$ cat src/rtl/tqvp_ultrasonic_echo_emulator.sv
// rtl/tqvp_ultrasonic_echo_emulator.sv - multi-channel ultrasonic trigger/echo responder (optional jitter: SENSOR_EMU_JITTER_EN)
module tqvp_ultrasonic_echo_emulator #(
    parameter int CHANNELS = 8
) (
    input  logic                clk,
    input  logic                rst_n,
    input  logic [5:0]          address,
    input  logic [31:0]         data_in,
    input  logic [1:0]          data_write_n,
    input  logic [1:0]          data_read_n,
    output logic [31:0]         data_out,
    output logic                data_ready,
    input  logic [CHANNELS-1:0] trig,
    output logic [CHANNELS-1:0] echo,
    output logic                user_interrupt
);
    typedef enum logic [1:0] {S_IDLE, S_ARM, S_WAIT, S_ECHO} state_t;

    logic                r_en, r_irq_en;
    logic [15:0]         r_width;
    logic [7:0]          r_trig_min;
    logic [CHANNELS-1:0] r_done, r_ovr;
    logic [15:0]         r_delay [CHANNELS];

    logic                w_wr, w_status_wr;
    logic [7:0]          w_tmin_eff;
    logic [CHANNELS-1:0] w_busy, w_done_set, w_ovr_set, w_clr_done, w_clr_ovr;
    logic [31:0]         w_rdata;
    logic                w_unused;

    assign w_wr        = (data_write_n != 2'b11);
    assign w_status_wr = w_wr && (address == 6'h0C);
    assign w_tmin_eff  = (r_trig_min == 8'd0) ? 8'd1 : r_trig_min;
    assign w_clr_done  = w_status_wr ? data_in[CHANNELS-1:0] : '0;
    assign w_clr_ovr   = w_status_wr ? data_in[16 +: CHANNELS] : '0;
    assign w_unused    = &{1'b0, data_read_n, data_in};

`ifdef SENSOR_EMU_JITTER_EN
    logic [15:0] r_lfsr;
    always_ff @(posedge clk) begin
        if (!rst_n) r_lfsr <= 16'hACE1;
        else        r_lfsr <= {r_lfsr[14:0], r_lfsr[15] ^ r_lfsr[13] ^ r_lfsr[12] ^ r_lfsr[10]};
    end
`endif

    always_ff @(posedge clk) begin
        if (!rst_n) begin
            r_en       <= 1'b0;
            r_irq_en   <= 1'b0;
            r_width    <= 16'd0;
            r_trig_min <= 8'd10;
            for (int i = 0; i < CHANNELS; i++) r_delay[i] <= 16'd0;
        end else if (w_wr) begin
            if (address == 6'h00) {r_irq_en, r_en} <= data_in[1:0];
            if (address == 6'h04) r_width <= data_in[15:0];
            if (address == 6'h08) r_trig_min <= data_in[7:0];
            for (int i = 0; i < CHANNELS; i++)
                if (address == 6'(32 + 4 * i)) r_delay[i] <= data_in[15:0];
        end
    end

    // A completion or overrun in the same cycle as its W1C wins over the clear.
    always_ff @(posedge clk) begin
        if (!rst_n) begin
            r_done <= '0;
            r_ovr  <= '0;
        end else begin
            r_done <= (r_done & ~w_clr_done) | w_done_set;
            r_ovr  <= (r_ovr & ~w_clr_ovr) | w_ovr_set;
        end
    end

    for (genvar ch = 0; ch < CHANNELS; ch++) begin : g_ch
        state_t      r_state, w_state_nx;
        logic [15:0] r_cnt, w_cnt_nx, w_delay_ld;
        logic [7:0]  r_hi, w_hi_nx;
        logic        r_echo, r_trig_q, w_echo_nx;

`ifdef SENSOR_EMU_JITTER_EN
        logic [16:0] w_sum;
        assign w_sum      = {1'b0, r_delay[ch]} + {14'd0, r_lfsr[2:0]};
        assign w_delay_ld = w_sum[16] ? 16'hFFFF : w_sum[15:0];
`else
        assign w_delay_ld = r_delay[ch];
`endif

        always_ff @(posedge clk) begin
            if (!rst_n) begin
                r_state  <= S_IDLE;
                r_cnt    <= 16'd0;
                r_hi     <= 8'd0;
                r_echo   <= 1'b0;
                r_trig_q <= 1'b0;
            end else begin
                r_state  <= w_state_nx;
                r_cnt    <= w_cnt_nx;
                r_hi     <= w_hi_nx;
                r_echo   <= w_echo_nx;
                r_trig_q <= trig[ch];
            end
        end

        always_comb begin
            w_state_nx = r_state;
            w_cnt_nx   = r_cnt;
            w_hi_nx    = r_hi;
            if (!r_en) begin
                w_state_nx = S_IDLE;
            end else begin
                case (r_state)
                    S_IDLE: if (trig[ch]) begin
                        w_state_nx = S_ARM;
                        w_hi_nx    = 8'd1;
                    end
                    S_ARM: begin
                        if (trig[ch]) begin
                            if (r_hi != 8'hFF) w_hi_nx = r_hi + 8'd1;
                        end else if (r_hi >= w_tmin_eff) begin
                            w_state_nx = S_WAIT;
                            w_cnt_nx   = w_delay_ld;
                        end else begin
                            w_state_nx = S_IDLE;
                        end
                    end
                    S_WAIT: begin
                        if (r_cnt != 16'd0) begin
                            w_cnt_nx = r_cnt - 16'd1;
                        end else if (r_width == 16'd0) begin
                            w_state_nx = S_IDLE;
                        end else begin
                            w_state_nx = S_ECHO;
                            w_cnt_nx   = r_width - 16'd1;
                        end
                    end
                    S_ECHO: begin
                        if (r_cnt != 16'd0) w_cnt_nx = r_cnt - 16'd1;
                        else                w_state_nx = S_IDLE;
                    end
                    default: w_state_nx = S_IDLE;
                endcase
            end
        end

        always_comb begin
            w_echo_nx = (w_state_nx == S_ECHO);
            w_busy[ch] = (r_state != S_IDLE);
            w_done_set[ch] = r_en && (r_cnt == 16'd0) &&
                             (((r_state == S_WAIT) && (r_width == 16'd0)) || (r_state == S_ECHO));
            w_ovr_set[ch] = r_en && ((r_state == S_WAIT) || (r_state == S_ECHO)) &&
                            trig[ch] && !r_trig_q;
        end

        assign echo[ch] = r_echo;
    end

    always_comb begin
        w_rdata = '0;
        case (address)
            6'h00: w_rdata[1:0] = {r_irq_en, r_en};
            6'h04: w_rdata[15:0] = r_width;
            6'h08: w_rdata[7:0] = r_trig_min;
            6'h0C: begin
                w_rdata[CHANNELS-1:0]  = r_done;
                w_rdata[16 +: CHANNELS] = r_ovr;
            end
            6'h10: w_rdata[CHANNELS-1:0] = w_busy;
`ifdef SENSOR_EMU_JITTER_EN
            6'h14: w_rdata[15:0] = r_lfsr;
`endif
            default: begin
                for (int i = 0; i < CHANNELS; i++)
                    if (address == 6'(32 + 4 * i)) w_rdata[15:0] = r_delay[i];
            end
        endcase
    end

    assign data_out       = w_rdata;
    assign data_ready     = 1'b1;
    assign user_interrupt = r_irq_en & (|r_done);
endmodule

$ cat config.mk
export PLATFORM = ihp-sg13g2
export DESIGN_NAME = tqvp_ultrasonic_echo_emulator
export DESIGN_NICKNAME = d
export VERILOG_FILES = /design/src/rtl/tqvp_ultrasonic_echo_emulator.sv
export SDC_FILE = /design/constraint.sdc
export NUM_CORES = 1
export LEC_CHECK = 0
export ABC_AREA = 1
export BUFFER_PORTS_ARGS = -buffer_cell sg13g2_buf_4
export CELL_PAD_IN_SITES_DETAIL_PLACEMENT = 1
export CELL_PAD_IN_SITES_GLOBAL_PLACEMENT = 1
export CORE_UTILIZATION = 49
export DETAILED_ROUTE_END_ITERATION = 12
export PLACE_DENSITY_LB_ADDON = 0.05
export SKIP_CTS_REPAIR_TIMING = 1
export SYNTH_ARGS = -nofsm -noshare
export SYNTH_HDL_FRONTEND = slang
export SYNTH_SLANG_ARGS = --single-unit
export TNS_END_PERCENT = 5
$ cat constraint.sdc
create_clock -name clk -period 2.06 [get_ports clk]
set_input_delay 0.103 -clock clk [delete_from_list [all_inputs] [get_ports clk]]
set_output_delay 0.103 -clock clk [all_outputs]
set_load 0.01 [all_outputs]
$ cat ihp-sg13g2_excerpts/config.mk
# From ihp-sg13g2/config.mk (excerpt)
# A value set with ?= is a default, which the design's own settings replace.
export DONT_USE_CELLS += \
sg13g2_lgcp_1 \
sg13g2_sighold \
sg13g2_slgcp_1 \
sg13g2_dfrbp_2
export CORE_MARGIN ?= 17.5
export PLACE_DENSITY ?= 0.65
export MIN_ROUTING_LAYER    ?= Metal2
export MAX_ROUTING_LAYER    ?= Metal5
$ cat ihp-sg13g2_excerpts/tech.lef
# From ihp-sg13g2/lef/sg13g2_tech.lef (excerpt)
LAYER Metal2
  TYPE ROUTING ;
  DIRECTION VERTICAL ;
  PITCH 0.48 ;
  WIDTH 0.20 ;
END Metal2
LAYER Metal3
  TYPE ROUTING ;
  DIRECTION HORIZONTAL ;
  PITCH 0.42 ;
  WIDTH 0.20 ;
END Metal3
LAYER Metal4
  TYPE ROUTING ;
  DIRECTION VERTICAL ;
  PITCH 0.48 ;
  WIDTH 0.20 ;
END Metal4
LAYER Metal5
  TYPE ROUTING ;
  DIRECTION HORIZONTAL ;
  PITCH 0.42 ;
  WIDTH 0.20 ;
END Metal5
# From ihp-sg13g2/lef/sg13g2_stdcell.lef (excerpt)
SITE CoreSite
  CLASS CORE ;
  SIZE 0.48 BY 3.78 ;
END CoreSite
$ cat ihp-sg13g2_excerpts/setRC.tcl
# From ihp-sg13g2/setRC.tcl (excerpt)
# kohm/um and pF/um, for estimates until the routed wires are extracted.
set_layer_rc -layer Metal2 -resistance 2.53519E-03 -capacitance 1.69121E-04
set_layer_rc -layer Metal3 -resistance 1.54329E-03 -capacitance 1.82832E-04
set_layer_rc -layer Metal4 -resistance 6.31424E-04 -capacitance 1.66454E-04
set_layer_rc -layer Metal5 -resistance 6.84051E-04 -capacitance 8.57431E-05
set_wire_rc -signal -resistance 2.07259E-03 -capacitance 1.73072E-04
set_wire_rc -clock -resistance 2.48603E-03 -capacitance 1.44812E-04
$ cat ihp-sg13g2_excerpts/cells.lib
/* Excerpt of the cell library that the flow read, with its values unchanged. It holds, for a
   selection of cell families, the type with the most total area after synthesis of run 1. Some
   cells of the worst setup path after layout of run 1 are included. Some of that path's arcs have
   their delay table, with only the index points near the path's slews and loads. Everything else is
   left out. */
/* ihp-sg13g2/lib/sg13g2_stdcell_typ_1p20V_25C.lib */
library (sg13g2_stdcell_typ_1p20V_25C) {
  delay_model : table_lookup;
  capacitive_load_unit (1,pf);
  leakage_power_unit : "1pW";
  time_unit : "1ns";
  voltage_unit : "1V";
  input_threshold_pct_fall : 50;
  input_threshold_pct_rise : 50;
  nom_temperature : 25;
  nom_voltage : 1.2;
  output_threshold_pct_fall : 50;
  output_threshold_pct_rise : 50;
  slew_lower_threshold_pct_fall : 20;
  slew_lower_threshold_pct_rise : 20;
  slew_upper_threshold_pct_fall : 80;
  slew_upper_threshold_pct_rise : 80;
  operating_conditions (sg13g2_stdcell_typ_1p20V_25C) {
    process : 1;
    temperature : 25;
    voltage : 1.2;
  }
  lu_table_template (TIMING_DELAY_7x7ds1) {
    variable_1 : input_net_transition;
    variable_2 : total_output_net_capacitance;
  }
  cell (sg13g2_a21oi_1) {
    area : 9.072;
    cell_leakage_power : 114.477;
    pin (Y) {
      direction : "output";
      function : "!((A1*A2)+B1)";
      max_capacitance : 0.3;
    }
    pin (A1) {
      direction : "input";
      capacitance : 0.00301392;
      rise_capacitance : 0.00298592;
      fall_capacitance : 0.00304192;
    }
    pin (A2) {
      direction : "input";
      capacitance : 0.00304949;
      rise_capacitance : 0.00309582;
      fall_capacitance : 0.00300316;
    }
    pin (B1) {
      direction : "input";
      capacitance : 0.00287829;
      rise_capacitance : 0.0029488;
      fall_capacitance : 0.00280779;
    }
  }
  cell (sg13g2_buf_8) {
    area : 23.5872;
    pin (X) {
      direction : "output";
      function : "A";
      max_capacitance : 2.4;
      timing () {
        related_pin : "A";
        timing_sense : positive_unate;
        timing_type : combinational;
        cell_fall (TIMING_DELAY_7x7ds1) {
          index_1 ("0.0186, 0.0966");
          index_2 ("0.001, 0.1872, 0.312");
          values ( \
            "0.0630408, 0.128584, 0.164302", \
            "0.100198, 0.166951, 0.202729" \
          );
        }
      }
    }
    pin (A) {
      direction : "input";
      capacitance : 0.00856578;
      rise_capacitance : 0.00870885;
      fall_capacitance : 0.00842272;
    }
  }
  cell (sg13g2_dfrbpq_1) {
    area : 48.9888;
    cell_leakage_power : 510.516;
    pin (Q) {
      direction : "output";
      function : "IQ";
      max_capacitance : 0.3;
    }
    pin (CLK) {
      direction : "input";
      capacitance : 0.00276968;
      rise_capacitance : 0.00296935;
      fall_capacitance : 0.00253673;
    }
    pin (D) {
      direction : "input";
      capacitance : 0.00141962;
      rise_capacitance : 0.00140953;
      fall_capacitance : 0.00142972;
    }
    pin (RESET_B) {
      direction : "input";
      capacitance : 0.00508666;
      rise_capacitance : 0.00509659;
      fall_capacitance : 0.00507838;
    }
    ff (IQ,IQN) {
      clear : "RESET_B'";
      clocked_on : "CLK";
      next_state : "D";
    }
  }
  cell (sg13g2_dfrbpq_2) {
    area : 50.8032;
    pin (Q) {
      direction : "output";
      function : "IQ";
      max_capacitance : 0.6;
      timing () {
        related_pin : "CLK";
        timing_sense : non_unate;
        timing_type : rising_edge;
        cell_fall (TIMING_DELAY_7x7ds1) {
          index_1 ("0.0186, 0.0966");
          index_2 ("0.001, 0.0468");
          values ( \
            "0.166796, 0.229169", \
            "0.204373, 0.266674" \
          );
        }
      }
    }
    pin (CLK) {
      direction : "input";
      capacitance : 0.00277906;
      rise_capacitance : 0.00297907;
      fall_capacitance : 0.00254571;
    }
    pin (D) {
      direction : "input";
      capacitance : 0.00142328;
      rise_capacitance : 0.00141333;
      fall_capacitance : 0.00143324;
    }
    pin (RESET_B) {
      direction : "input";
      capacitance : 0.00513072;
      rise_capacitance : 0.00514108;
      fall_capacitance : 0.00512209;
    }
    ff (IQ,IQN) {
      clear : "RESET_B'";
      clocked_on : "CLK";
      next_state : "D";
    }
  }
  cell (sg13g2_nand2_1) {
    area : 7.2576;
    cell_leakage_power : 81.2456;
    pin (Y) {
      direction : "output";
      function : "!(A*B)";
      max_capacitance : 0.3;
    }
    pin (A) {
      direction : "input";
      capacitance : 0.00288593;
      rise_capacitance : 0.00292764;
      fall_capacitance : 0.00284422;
    }
    pin (B) {
      direction : "input";
      capacitance : 0.00297812;
      rise_capacitance : 0.00309603;
      fall_capacitance : 0.0028602;
    }
  }
  cell (sg13g2_nand3_1) {
    area : 9.072;
    pin (Y) {
      direction : "output";
      function : "!(A*B*C)";
      max_capacitance : 0.3;
      timing () {
        related_pin : "C";
        timing_sense : negative_unate;
        timing_type : combinational;
        cell_fall (TIMING_DELAY_7x7ds1) {
          index_1 ("0.0186, 0.0966, 0.174, 0.3294");
          index_2 ("0.001, 0.0234");
          values ( \
            "0.0571511, 0.192513", \
            "0.0828929, 0.223763", \
            "0.099889, 0.250183", \
            "0.123249, 0.295429" \
          );
        }
      }
    }
    pin (A) {
      direction : "input";
      capacitance : 0.00287977;
      rise_capacitance : 0.00291574;
      fall_capacitance : 0.0028438;
    }
    pin (B) {
      direction : "input";
      capacitance : 0.00300949;
      rise_capacitance : 0.00311491;
      fall_capacitance : 0.00290407;
    }
    pin (C) {
      direction : "input";
      capacitance : 0.00297917;
      rise_capacitance : 0.00310025;
      fall_capacitance : 0.00285809;
    }
  }
  cell (sg13g2_nor3_2) {
    area : 16.3296;
    pin (Y) {
      direction : "output";
      function : "!(A+B+C)";
      max_capacitance : 0.6;
      timing () {
        related_pin : "A";
        timing_sense : negative_unate;
        timing_type : combinational;
        cell_rise (TIMING_DELAY_7x7ds1) {
          index_1 ("0.0186, 0.0966");
          index_2 ("0.001, 0.0468, 0.078");
          values ( \
            "0.0698204, 0.274513, 0.411829", \
            "0.0948904, 0.301871, 0.439684" \
          );
        }
      }
    }
    pin (A) {
      direction : "input";
      capacitance : 0.00575969;
      rise_capacitance : 0.00569391;
      fall_capacitance : 0.00582547;
    }
    pin (B) {
      direction : "input";
      capacitance : 0.0057518;
      rise_capacitance : 0.00575015;
      fall_capacitance : 0.00575344;
    }
    pin (C) {
      direction : "input";
      capacitance : 0.00557185;
      rise_capacitance : 0.00574315;
      fall_capacitance : 0.00540054;
    }
  }
  cell (sg13g2_o21ai_1) {
    area : 9.072;
    cell_leakage_power : 126.64;
    pin (Y) {
      direction : "output";
      function : "!((A1+A2)*B1)";
      max_capacitance : 0.3;
      timing () {
        related_pin : "A2";
        timing_sense : negative_unate;
        timing_type : combinational;
        cell_rise (TIMING_DELAY_7x7ds1) {
          index_1 ("0.0186, 0.0966, 0.174");
          index_2 ("0.001, 0.0234, 0.039");
          values ( \
            "0.0584838, 0.216364, 0.323736", \
            "0.0878974, 0.251992, 0.359716", \
            "0.108542, 0.286795, 0.394957" \
          );
        }
      }
    }
    pin (A1) {
      direction : "input";
      capacitance : 0.00337155;
      rise_capacitance : 0.00346418;
      fall_capacitance : 0.00327892;
    }
    pin (A2) {
      direction : "input";
      capacitance : 0.0033406;
      rise_capacitance : 0.00352754;
      fall_capacitance : 0.00315366;
    }
    pin (B1) {
      direction : "input";
      capacitance : 0.00320963;
      rise_capacitance : 0.00329962;
      fall_capacitance : 0.00311964;
    }
  }
}
# After elaboration in Yosys (flattened, before gate mapping)
# Memory sizes are Yosys's and may differ from the RTL's.
# Index checks and enable logic that the tools add are counted.
# word_totals
out_inout_bits	42
regBits	266
mem_bits_rw	128
memories	1
# mem_list
memory	depth	word_bits	rd	rd_ports_with_merged_regs	write_ports	line_no	rtl
r_delay	8	16	8	0	8	23	logic [15:0] r_delay [CHANNELS];
# classes
eq_ne	109
magnitude_cmp	8
n_addsub	17
n_mux	186
n_bitwise	15
reduce_logical	145
# ops
cell	count
$mux W16	49
$pmux W16 S3	8
$mux W8	28
$logic_not A16 Y1	9
$pmux W8 S2	9
$sub A16 B1 Y16 const B	9
$reduce_bool A16 Y1	8
$mux W2	49
$ne A2 B2 Y1 const B	49
$add A8 B1 Y8 const B	8
$ge A8 B8 Y1	8
$ne A8 B8 Y1 const B	8
$pmux W2 S4	8
$logic_and A1 B1 Y1	49
$eq A2 B2 Y1 const B	24
$eq A6 B6 Y1 const B	8
$reduce_and A6 Y1	8
$reduce_and A5 Y1	8
$mux W1	33
$reduce_bool A2 Y1	16
$pmux W6 S5	1
$ne A3 B3 Y1 const B	8
$reduce_bool A3 Y1	8
$and A8 B8 Y8	2
17 further kinds	65

# Logic depth before layout (Yosys ltp)
# Gate-level depths: netlist of run 1.
# logic_depth
word_depth	10
mapped_depth	21
depth_no_buf	17

# Worst setup path after synthesis of run 1
# Ideal clock, no wire load.
# synth_path
path_type	reg2reg
startpoint	reg r_width[1]
endpoint	reg g_ch[1].r_cnt[7]
t_arrival_ps	1745
required_ps	1941
stages_incl_launch_ff	20
setup_ps	119
slack_ps	197
path_buffers	7
path_cell_list	dfrbpq_1 -> buf_8 -> nor2_2 -> nand4_1 -> buf_2 -> nor3_2 -> nand4_1 -> buf_4 -> nor3_2 -> nand4_1 -> buf_4 -> buf_16 -> nand2_2 -> nand2_2 -> nor2_2 -> nor2b_2 -> buf_4 -> buf_8 -> o21ai_1 -> nor2b_1
# synth_between
elab_chain_cells	4
# synth_rtl
element	line_no	rtl
start: declaration	20	logic [15:0] r_width;
start signal: assignment	55	if (address == 6'h04) r_width <= data_in[15:0];
$sub A16 B1 Y16	132	w_cnt_nx = r_width - 16'd1;
$mux W16	128	end else if (r_width == 16'd0) begin
$mux W16	126	if (r_cnt != 16'd0) begin
$pmux W16 S3	110	case (r_state)
end signal: assignment	96	r_cnt <= w_cnt_nx;
end: declaration	75	logic [15:0] r_cnt, w_cnt_nx, w_delay_ld;
# Several ways; a longest one is shown, not always the timed one. The select of a mux whose other input is x is not followed.
# A chain may end at the register's enable or synchronous reset.

# Worst setup path after layout of run 1
# layout_path
startpoint	reg g_ch[2].r_cnt[1]
endpoint	reg g_ch[2].r_cnt[7]
# layout_between
elab_chain_cells	3
# layout_rtl
element	line_no	rtl
start: declaration	75	
start signal: assignment	96	
$sub A16 B1 Y16 or $reduce_bool A16 Y1 (tied branches)	127, 136, 126	
$mux W16 (tied with other cells)	136	if (r_cnt != 16'd0) w_cnt_nx = r_cnt - 16'd1;
$pmux W16 S3 or $reduce_and A6 Y1 (tied branches)	n/a	
# Several ways; a longest one is shown, not always the timed one. The select of a mux whose other input is x is not followed.

# Cells and area after synthesis of run 1, for the excerpt's cell types
# synth_cell_usage
cell	count	total_area_um2
dfrbpq_1	394	19301.6
nand2_1	487	3534.5
o21ai_1	362	3284.1
a21oi_1	285	2585.5
nand3_1	108	979.8
buf_8	22	518.9
nor3_2	24	391.9
types not in the excerpt (30)	1513	13380.0
all cells	3195	43976.2

# Slew, load and delay along the final worst setup path of run 1
# Loads are pin plus wire capacitance. Wire resistance can move a delay away from a plain table lookup.
# layout_launch
path_type	reg2reg
launch_clock_arrival_ns	0.2912
# layout_path_arcs
cell	arc	edge_in_out	wire_delay_in_ns	input_transition_ns	load_cap_pF	arc_delay_ns
dfrbpq_2	CLK -> Q	rise -> fall	0.0000	0.0254	0.0116	0.1844
nor2_2	A -> Y	fall -> rise	0.0002	0.0312	0.0142	0.0831
nand4_1	A -> Y	rise -> fall	0.0001	0.0762	0.0172	0.2097
nor3_2	B -> Y	fall -> rise	0.0002	0.2179	0.0131	0.1697
nand4_1	B -> Y	rise -> fall	0.0002	0.1324	0.0124	0.2022
nor3_2	B -> Y	fall -> rise	0.0002	0.1728	0.0169	0.1800
nand3_1	C -> Y	rise -> fall	0.0002	0.1477	0.0063	0.1289
buf_4	A -> X	fall -> fall	0.0000	0.0819	0.0207	0.1065
nor3_2	A -> Y	fall -> rise	0.0003	0.0316	0.0228	0.1716
nor2_2	B -> Y	rise -> fall	0.0005	0.1757	0.0065	0.0646
nor2_2	A -> Y	fall -> rise	0.0000	0.0693	0.0106	0.0851
nor2b_2	A -> Y	rise -> fall	0.0001	0.0642	0.0447	0.0994
buf_8	A -> X	fall -> fall	0.0005	0.0887	0.0316	0.1072
o21ai_1	A2 -> Y	fall -> rise	0.0006	0.0289	0.0122	0.1417
nor2b_2	A -> Y	rise -> fall	0.0002	0.1511	0.0121	0.0707
# layout_capture
t_arrival_ns	2.2997
required_ns	2.2319
slack_ns	-0.0678

==> metrics.yaml, run 1 <==
run_status: "complete, but fails checks"
violations: "setup timing"
fin_ws_ps: -67.8
dieWidth_um: 335
io-pin-count: 94
core_um2: 88200
hp-class: "in2reg"
initial_core_util: 0.499
preCtsSetupSlack_ps: -111
clkSlewWorstSetupHoldPaths_ps: 30
dr.pass1.iters: 5
synth.distinct_cells: 37
holdCritStartpoint: "data_in[13]"
synth_most_common_cell: "nand2_1"
yosysTopAreaCell: "dfrbpq_1"
nNetsFinal: 3922
rr_startpoint: "g_ch[2].r_cnt[1]"
stdcell_count: 3875
place_inst: 3712
synth_comb_area_leader: "simple AND/OR/NAND/NOR gates"
max_slew.worst_pin.slew_ps: 531
worstSetupStartpoint: "g_ch[2].r_cnt[1]"
dieArea_um2: 112000
yosysWarnings: 1
clock_latency_ps: 290
syn_avg_cell_area_um2: 13.8
critPathRequiredTime_ps: 2230
grt_pass1_vias: 24100
postLayoutCoreUtil: 0.592
grt_remaining_overflow: 0
fin_crit_ps: 2130
cts_htree_levels: 3
powerDensity_nw_per_um2: 352
grt_max_degree: 9
numCtsBuffers: 59
yosys_most_used_dff: "dfrbpq_1"
synth-xor-area-share: 0.0224
place_congestion: 0.525
drt_iter0_markers: 1911
wire_per_inst_um: 33.3
final-hold-violation-count: 0
cts_num_sinks: 394
synthTopCellsByCount: "487 x nand2_1, 394 x dfrbpq_1, 362 x o21ai_1, 302 x inv_1, 285 x a21oi_1"
drv_cap: 0
fin_skew_ps: 7.86
p_leak_nw: 2110
setup_viol: 11
tapCellCount: 0
muxShareOfSynthArea: 0
num_antenna_cells: 0
slew_violations: 0
num_rows: 78
hpwl_mm: 101
power_mw: 18.4
crit_type: "reg2reg"
fmax_mhz: 470
syn_area_um2: 44000
drv_fanout: 0
antenna_found_initial: 0
ant_nets: 0
rsz0062_at_grt: "true"
ys_top_cells_by_area: "dfrbpq_1 44%, nand2_1 8.0%, o21ai_1 7.5%"
synthSimpleGateAreaFrac: 0.234
relSlewSlack: 0.788
cts_buffer_depth: 3
ir_worst_vdd_uv: 8900
via_count: 24600
via_per_inst: 6.36
worst_ep_arrival_time_ps: 2300
die_h_um: 335
synth_top_area_frac: 0.439
cts_tree: "built"
layout-drive-gt1-share: 0.101
synth-compound-area-share: 0.198
min_period_over_period: 1.03
synth-seq-cells: 394
crit_path_max_fanout: 7
syn_to_final_growth_pct: 18.7
cp-end-kind: "flop"
start_kind: "flop"
grt_pass1_wl_mm: 187
cts-root-buf: "buf_16"
grtUsageTotal: 0.145
numPortBuffers: 74
remaining_drc_errors: 0
routed_wl_mm: 129
synthCells: 3195
synth-seq-area-share: 0.439
fill_cells: 6274
layer usage:
metal | GRT usage | up-vias | wire [um]
Metal2 | 0.356 | 11700 | 64000
Metal5 | 0 | - | 371
Metal3 | 0.227 | 1006 | 55900
Metal1 | - | 11900 | -
Metal4 | 0.00855 | 28 | 8660
flip-flops by register name (all words and copies together), names as in the netlist, 16 cells and up:
register      count
g_ch.r_cnt      128
r_delay         128
g_ch.r_hi        64
g_ch.r_state     16
r_width          16
area by class of cell:
class / count / area [um2] / area share
Tie cell: 403 / 2920 / 0.0560
Multi-Input combinational cell: 2189 / 20200 / 0.388
Timing Repair Buffer: 510 / 4960 / 0.0951
Inverter: 313 / 1770 / 0.0339
Clock buffer: 66 / 2990 / 0.0573
Sequential cell: 394 / 19300 / 0.370
metrics by stage:
step                      setup TNS [ps]  cell area [um2]  hold slack [ps]
after floorplan                        0            46900              182
after global placement                 0            47800              267
after detailed placement           -1730            47800              272
after CTS                          -2700            50800            -70.1
after global routing               -9180            52200             1.56
final                               -321            52200             29.2
kinds of logic (layout without fill, tap and decap cells):
logic type / after synthesis / in the layout
simple gates: 1232 / 1232
compound gates: 889 / 889
buf+inv: 610 / 889
flops: 394 / 394
xor+xnor: 68 / 68
other cells: 2 / 403
path summary, 6_finish.rpt:
| check | to | slack (ps) | cells past startpoint |
|---|---|---|---|
| worst max-delay path | g_ch[2].r_cnt[7] | -70 | 14 |
| worst min-delay path | r_width[13] | 30 | 3 |
| worst max register to register | g_ch[2].r_cnt[7] | -70 | 14 |
| worst min register to register | g_ch[5].r_hi[5] | 290 | 2 |
where the power goes:
group / internal [mW] / total (mW) / switching (mW)
combinational: 0.215 / 0.758 / 0.543
clock: 4.65 / 7.12 / 2.47
sequential: 10.4 / 10.5 / 0.0582
cell usage in the layout, fill, tap and decap left out, types with 8 or more instances in the layout:
| cell | n |
|---|---|
| nand2_1 | 477 |
| tiehi | 395 |
| dfrbpq_1 | 385 |
| o21ai_1 | 362 |
| buf_1 | 334 |
| inv_1 | 298 |
| a21oi_1 | 275 |
| nor2_1 | 251 |
| a22oi_1 | 176 |
| nand3_1 | 108 |
| buf_4 | 96 |
| nor2b_1 | 72 |
| buf_16 | 66 |
| xnor2_1 | 60 |
| nor3_1 | 55 |
| nor2_2 | 52 |
| and2_1 | 49 |
| a221oi_1 | 46 |
| buf_2 | 44 |
| nand4_1 | 34 |
| nor3_2 | 28 |
| nand2b_1 | 28 |
| nand2_2 | 24 |
| buf_8 | 22 |
| and3_1 | 17 |
| a21o_1 | 16 |
| a21oi_2 | 14 |
| dlygate4sd3_1 | 14 |
| nor2b_2 | 13 |
| nand3b_1 | 9 |
| dfrbpq_2 | 9 |
| inv_4 | 8 |
| xor2_1 | 8 |
| nand2b_2 | 8 |
| tielo | 8 |
worst max-delay path, stage by stage, from the launching register on:
cell and delay, ps:
dfrbpq_2 180, nor2_2 80, nand4_1 210, nor3_2 170
nand4_1 200, nor3_2 180, nand3_1 130, buf_4 110
nor3_2 170, nor2_2 60, nor2_2 90, nor2b_2 100
buf_8 110, o21ai_1 140, nor2b_2 70
(Power assumes the default switching activity.)
==> run 2, diff against run 1 <==
==> constraint.sdc (replaced) <==
create_clock -name clk -period 2.06 [get_ports clk]
set_input_delay 0.515 -clock clk [delete_from_list [all_inputs] [get_ports clk]]
set_output_delay 0.515 -clock clk [all_outputs]
set_load 0.01 [all_outputs]
==> run 2 against run 1 <==
  * Sequential cell count is the same
  * Critical path depth shrank 3
  * The run still ends with setup timing unresolved
  * Routed wire length is 1.6% higher
  * Register-to-register slack about the same
  * Combinational power is 3.6% higher
  * Count of clock-buffer cells in the layout is the same
  * Critical path type is now in2out
  * Via count rose by 0.59%
  * Sequential power barely moved
  * Global-route usage grew 0.27 points
  * Fmax shrank 2.7%
  * Setup slack got worse by 59 ps
  * Clock power hardly changed
==> metrics.yaml, run 2 (synthesized netlist as in run 1, its figures left out) <==
drv_cap: 0  # unchanged
cts-root-buf: "buf_16"  # unchanged
ant_nets: 0  # unchanged
fin_hold_ws_ps: 295  # was 29.2 ps
critPathRequiredTime_ps: 1540  # was 2230 ps
crit_chain: "buf_16, nor2_2, inv_4, nor3_2, inv_2, buf_1, nor2_2, buf_2, a221oi_1, nand4_1, buf_4"  # was nor2_2, nand4_1, nor3_2, nand4_1, nor3_2, nand3_1, buf_4, nor3_2, nor2_2, nor2_2, nor2b_2, buf_8, o21ai_1, nor2b_2
dr.pass1.iters: 5  # unchanged
nNetsFinal: 3943  # was 3922
antenna_found_initial: 0  # unchanged
cts_num_sinks: 394  # unchanged
slew_violations: 0  # unchanged
hp-class: "reg2reg"  # was in2reg
cpMaxStageDelayCell: "nand4_1"  # unchanged
via_count: 24800  # was 24600
syn_to_final_growth_pct: 20.6  # was 18.7%
grt_remaining_overflow: 0  # unchanged
drv_fanout: 0  # unchanged
fin_skew_ps: 5.35  # was 7.86 ps
die_h_um: 335  # unchanged
fin_crit_ps: 2190  # was 2130 ps
min_period_over_period: 1.06  # was 1.03
p_leak_nw: 2070  # was 2110 nW
powerDensity_nw_per_um2: 347  # was 352 nW/um2
layout_commonest_cell: "nand2_1"  # unchanged
cts_buffer_depth: 3  # unchanged
num_rows: 78  # unchanged
crit_path_max_fanout: 4  # was 7
crit_top_cell: "nor2_2"
routed_wl_mm: 131  # was 129 mm
timing.setup.tns_ps: -2210  # was -321 ps
dieWidth_um: 335  # unchanged
worst_ep_arrival_time_ps: 1670  # was 2300 ps
numCtsBuffers: 59  # unchanged
rsz0062_at_grt: "true"  # unchanged
cp-end-kind: "output port"  # was flop
crit_type: "in2out"  # was reg2reg
grt_max_degree: 9  # unchanged
dieArea_um2: 112000  # unchanged
max_slew.worst_pin.slew_ps: 505  # was 531 ps
fmax_mhz: 457  # was 470 MHz
remaining_drc_errors: 0  # unchanged
violations: "setup timing"  # unchanged
preCtsSetupSlack_ps: -340  # was -111 ps
slowest_delay_ps: 340  # was 210 ps
relSlewSlack: 0.799  # was 0.788
grtUsageTotal: 0.148  # was 0.145
clkSlewWorstSetupHoldPaths_ps: 30  # about the same
power_mw: 18.4  # about the same
design_area_um2: 53000  # was 52200 um2
grt_pass1_vias: 24500  # was 24100
postLayoutCoreUtil: 0.602  # was 0.592
initial_core_util: 0.499  # unchanged
placed_area_um2: 49000  # was 47800 um2
tapCellCount: 0  # unchanged
cts_tree: "built"  # unchanged
wire_per_inst_um: 33.6  # was 33.3 um
run_status: "complete, but fails checks"  # unchanged
numPortBuffers: 74  # unchanged
num_antenna_cells: 0  # unchanged
place_inst: 3799  # was 3712
io-pin-count: 94  # unchanged
place_congestion: 0.538  # was 0.525
via_per_inst: 6.36  # about the same
cts_htree_levels: 3  # unchanged
ir_worst_vdd_uv: 10900  # was 8900 uV
setup_viol: 68  # was 11
grt_pass1_wl_mm: 190  # was 187 mm
largestRegisters: "g_ch.r_cnt x128, r_delay x128, g_ch.r_hi x64"  # unchanged
core_um2: 88200  # unchanged
fin_ws_ps: -127  # was -67.8 ps
layout-drive-gt1-share: 0.124  # was 0.101
final_cell_mix: "473 x nand2_1, 395 x tiehi, 390 x dfrbpq_1, 362 x o21ai_1, 304 x buf_1"  # was 477 x nand2_1, 395 x tiehi, 385 x dfrbpq_1, 362 x o21ai_1, 334 x buf_1
final-hold-violation-count: 0  # unchanged
hpwl_mm: 104  # was 101 mm
start_kind: "input pin"  # was flop
stdcell_count: 3896  # was 3875
clock_latency_ps: 290  # about the same
drt_iter0_markers: 1872  # was 1911
==> run 2: final cells by class <==
type                       count  area [um2]
fill                        6217       35100
multi-input combinational   2189       20300
sequential                   394       19300
timing repair buffer         531        5670
clock buffer                  66        2990
tie                          403        2920
inverter                     313        1800
==> run 2: worst paths after layout <==
kind,startpoint,end,slack (ps),cells after the start
min,g_ch[5].r_hi[5],g_ch[5].r_hi[5],290,2
max,address[1],data_out[6],-130,11
min reg2reg,g_ch[5].r_hi[5],g_ch[5].r_hi[5],290,2
max reg2reg,r_width[1],g_ch[1].r_cnt[15],-60,18
==> run 2: per-layer routing <==
layer | GRT usage | vias up | wire length [um]
Metal1 | - | 11900 | -
Metal2 | 0.364 | 11800 | 65800
Metal3 | 0.231 | 1035 | 56600
Metal4 | 0.00700 | 24 | 8370
Metal5 | 0.000735 | - | 306
==> run 2: where the power goes <==
part,internal [mW],switching [mW]
logic,0.237,0.547
clock network,4.65,2.48
registers,10.4,0.0615
total,15.3,3.09
==> run 2: critical path: cells and delay by family <==
kind | cells | cell delay, ps
buf+inv | 6 | 490
simple gates | 4 | 490
compound gates | 1 | 160
==> run 3, diff against run 2 <==
- CORE_UTILIZATION: 49 -> 37
==> run 3 against run 2 <==
  * The flow still finishes with violations (setup timing)
  * Cell count about the same
  * Count of clock-buffer cells in the layout stayed put
  * Via count fell by 2.7%
  * Hold slack lost 8.8 ps
  * Die area is 29% higher
  * Sequential power about the same
  * Core utilization shrank 15 points
  * Non-clock buffer count shrank 1
  * Fmax down 5.0%
  * Clock skew up 1.2 ps
  * Combinational power up 3.4%
  * Routed wire length is 5.2% higher
  * Largest power group unchanged
==> metrics.yaml, run 3 (synthesized netlist as in run 1, its figures left out) <==
run_status: "complete, but fails checks"  # unchanged
violations: "setup timing"  # unchanged
preCtsSetupSlack_ps: -380  # was -340 ps
min_period_over_period: 1.12  # was 1.06
io-pin-count: 94  # unchanged
hp-class: "reg2reg"  # unchanged
fin_hold_ws_ps: 286  # was 295 ps
crit_type: "in2out"  # unchanged
place_inst: 3809  # was 3799
fin_skew_ps: 6.59  # was 5.35 ps
ant_nets: 0  # unchanged
dr.pass1.iters: 7  # was 5
nNetsFinal: 3942  # was 3943
via_per_inst: 6.19  # was 6.36
place_congestion: 0.546  # was 0.538
num_antenna_cells: 0  # unchanged
design_area_um2: 53100  # was 53000 um2
worst_ep_arrival_time_ps: 1790  # was 1670 ps
power_mw: 18.5  # was 18.4 mW
grt_pass1_wl_mm: 198  # was 190 mm
numPortBuffers: 74  # unchanged
fmax_mhz: 435  # was 457 MHz
cp-end-kind: "output port"  # unchanged
clock_latency_ps: 300  # was 290 ps
fin_crit_ps: 2300  # was 2190 ps
antenna_found_initial: 0  # unchanged
cts_buffer_depth: 3  # unchanged
fill_cells: 8438  # was 6217
clkSlewWorstSetupHoldPaths_ps: 20  # was 30 ps
crit_path_max_fanout: 4  # unchanged
grt_max_degree: 9  # unchanged
dieWidth_um: 380  # was 335 um
crit_chain: "buf_4, inv_2, nor2_2, inv_2, buf_1, nor2_2, buf_1, a221oi_1, nand4_1, buf_4, buf_4"  # was buf_16, nor2_2, inv_4, nor3_2, inv_2, buf_1, nor2_2, buf_2, a221oi_1, nand4_1, buf_4
cp_top_family: "buffers and inverters"  # unchanged
layout-drive-gt1-share: 0.127  # was 0.124
wire_per_inst_um: 35.4  # was 33.6 um
ir_worst_vdd_uv: 7140  # was 10900 uV
cts_htree_levels: 3  # unchanged
rsz0062_at_grt: "true"  # unchanged
remaining_drc_errors: 0  # unchanged
num_rows: 90  # was 78
final_cell_mix: "469 x nand2_1, 395 x tiehi, 391 x dfrbpq_1, 362 x o21ai_1, 294 x inv_1"  # was 473 x nand2_1, 395 x tiehi, 390 x dfrbpq_1, 362 x o21ai_1, 304 x buf_1
layout_commonest_cell: "nand2_1"  # unchanged
postLayoutCoreUtil: 0.453  # was 0.602
hpwl_mm: 112  # was 104 mm
stdcell_count: 3895  # was 3896
setup_viol: 26  # was 68
routed_wl_mm: 138  # was 131 mm
slew_violations: 0  # unchanged
die_h_um: 380  # was 335 um
initial_core_util: 0.376  # was 0.499
start_kind: "input pin"  # unchanged
via_count: 24100  # was 24800
syn_to_final_growth_pct: 20.7  # was 20.6%
slowest_delay_ps: 390  # was 340 ps
timing.setup.tns_ps: -1910  # was -2210 ps
placed_area_um2: 49200  # was 49000 um2
grtUsageTotal: 0.122  # was 0.148
relSlewSlack: 0.816  # was 0.799
drv_cap: 0  # unchanged
powerDensity_nw_per_um2: 349  # was 347 nW/um2
grt_pass1_vias: 24400  # was 24500
drt_iter0_markers: 1588  # was 1872
cts_tree: "built"  # unchanged
dieArea_um2: 144000  # was 112000 um2
largestRegisters: "g_ch.r_cnt x128, r_delay x128, g_ch.r_hi x64"  # unchanged
tapCellCount: 0  # unchanged
numCtsBuffers: 59  # unchanged
cts-root-buf: "buf_16"  # unchanged
crit_top_cell: "buf_4"  # was nor2_2
p_leak_nw: 3900  # was 2070 nW
max_slew.worst_pin.slew_ps: 461  # was 505 ps
cpMaxStageDelayCell: "nand4_1"  # unchanged
fin_ws_ps: -241  # was -127 ps
critPathBufInv: 7  # was 6
critPathRequiredTime_ps: 1540  # about the same
grt_remaining_overflow: 0  # unchanged
drv_fanout: 0  # unchanged
core_um2: 117000  # was 88200 um2
cts_num_sinks: 394  # unchanged
final-hold-violation-count: 0  # unchanged
## run 3: cell count changes in the layout (fill, tap and decap cells not counted), moves of 4 or more
cell | previous run | this run
buf_8 | 37 | 44
nor2_2 | 56 | 48
a21oi_1 | 265 | 270
inv_1 | 290 | 294
buf_1 | 304 | 276
nand2_1 | 473 | 469
buf_4 | 112 | 131
a21oi_2 | 24 | 19
buf_2 | 71 | 75
nand2_2 | 28 | 32
nor2_1 | 247 | 255
## run 3: final timing paths
check / to / slack [ps] / from / cells past startpoint
max: data_out[6] / -240 / address[5] / 11
min: g_ch[5].r_hi[5] / 290 / g_ch[5].r_hi[5] / 2
max reg2reg: g_ch[3].r_cnt[0] / -40 / r_width[1] / 19
min reg2reg: g_ch[5].r_hi[5] / 290 / g_ch[5].r_hi[5] / 2
## run 3: routing by layer
layer,up-vias,wire length [um],GRT usage
Metal4,10,5830,0.00450
Metal5,-,138,0
Metal3,642,62600,0.201
Metal2,11500,69300,0.291
Metal1,12000,-,-
## run 3: final cells by class
class	count	area, um2	area share
multi-input cells	2189	20300	0.382
flip-flops and latches	394	19300	0.364
repair buffers	530	5800	0.109
clock buffers	66	2990	0.0564
tie cells	403	2920	0.0551
inverters	313	1780	0.0336
## run 3: where the power goes
| part | total [mW] | switching [mW] | internal (mW) |
|---|---|---|---|
| sequential | 10.5 | 0.0602 | 10.4 |
| combinational | 0.812 | 0.562 | 0.249 |
| clock | 7.19 | 2.53 | 4.65 |
| total | 18.5 | 3.16 | 15.3 |
## run 3: tightest hold or removal path: cells and delay by family (launching register included)
kind	cells	cell delay, ps
DFF	1	170
AOI/OAI and AO/OA	1	50
and+or+nand+nor	1	30
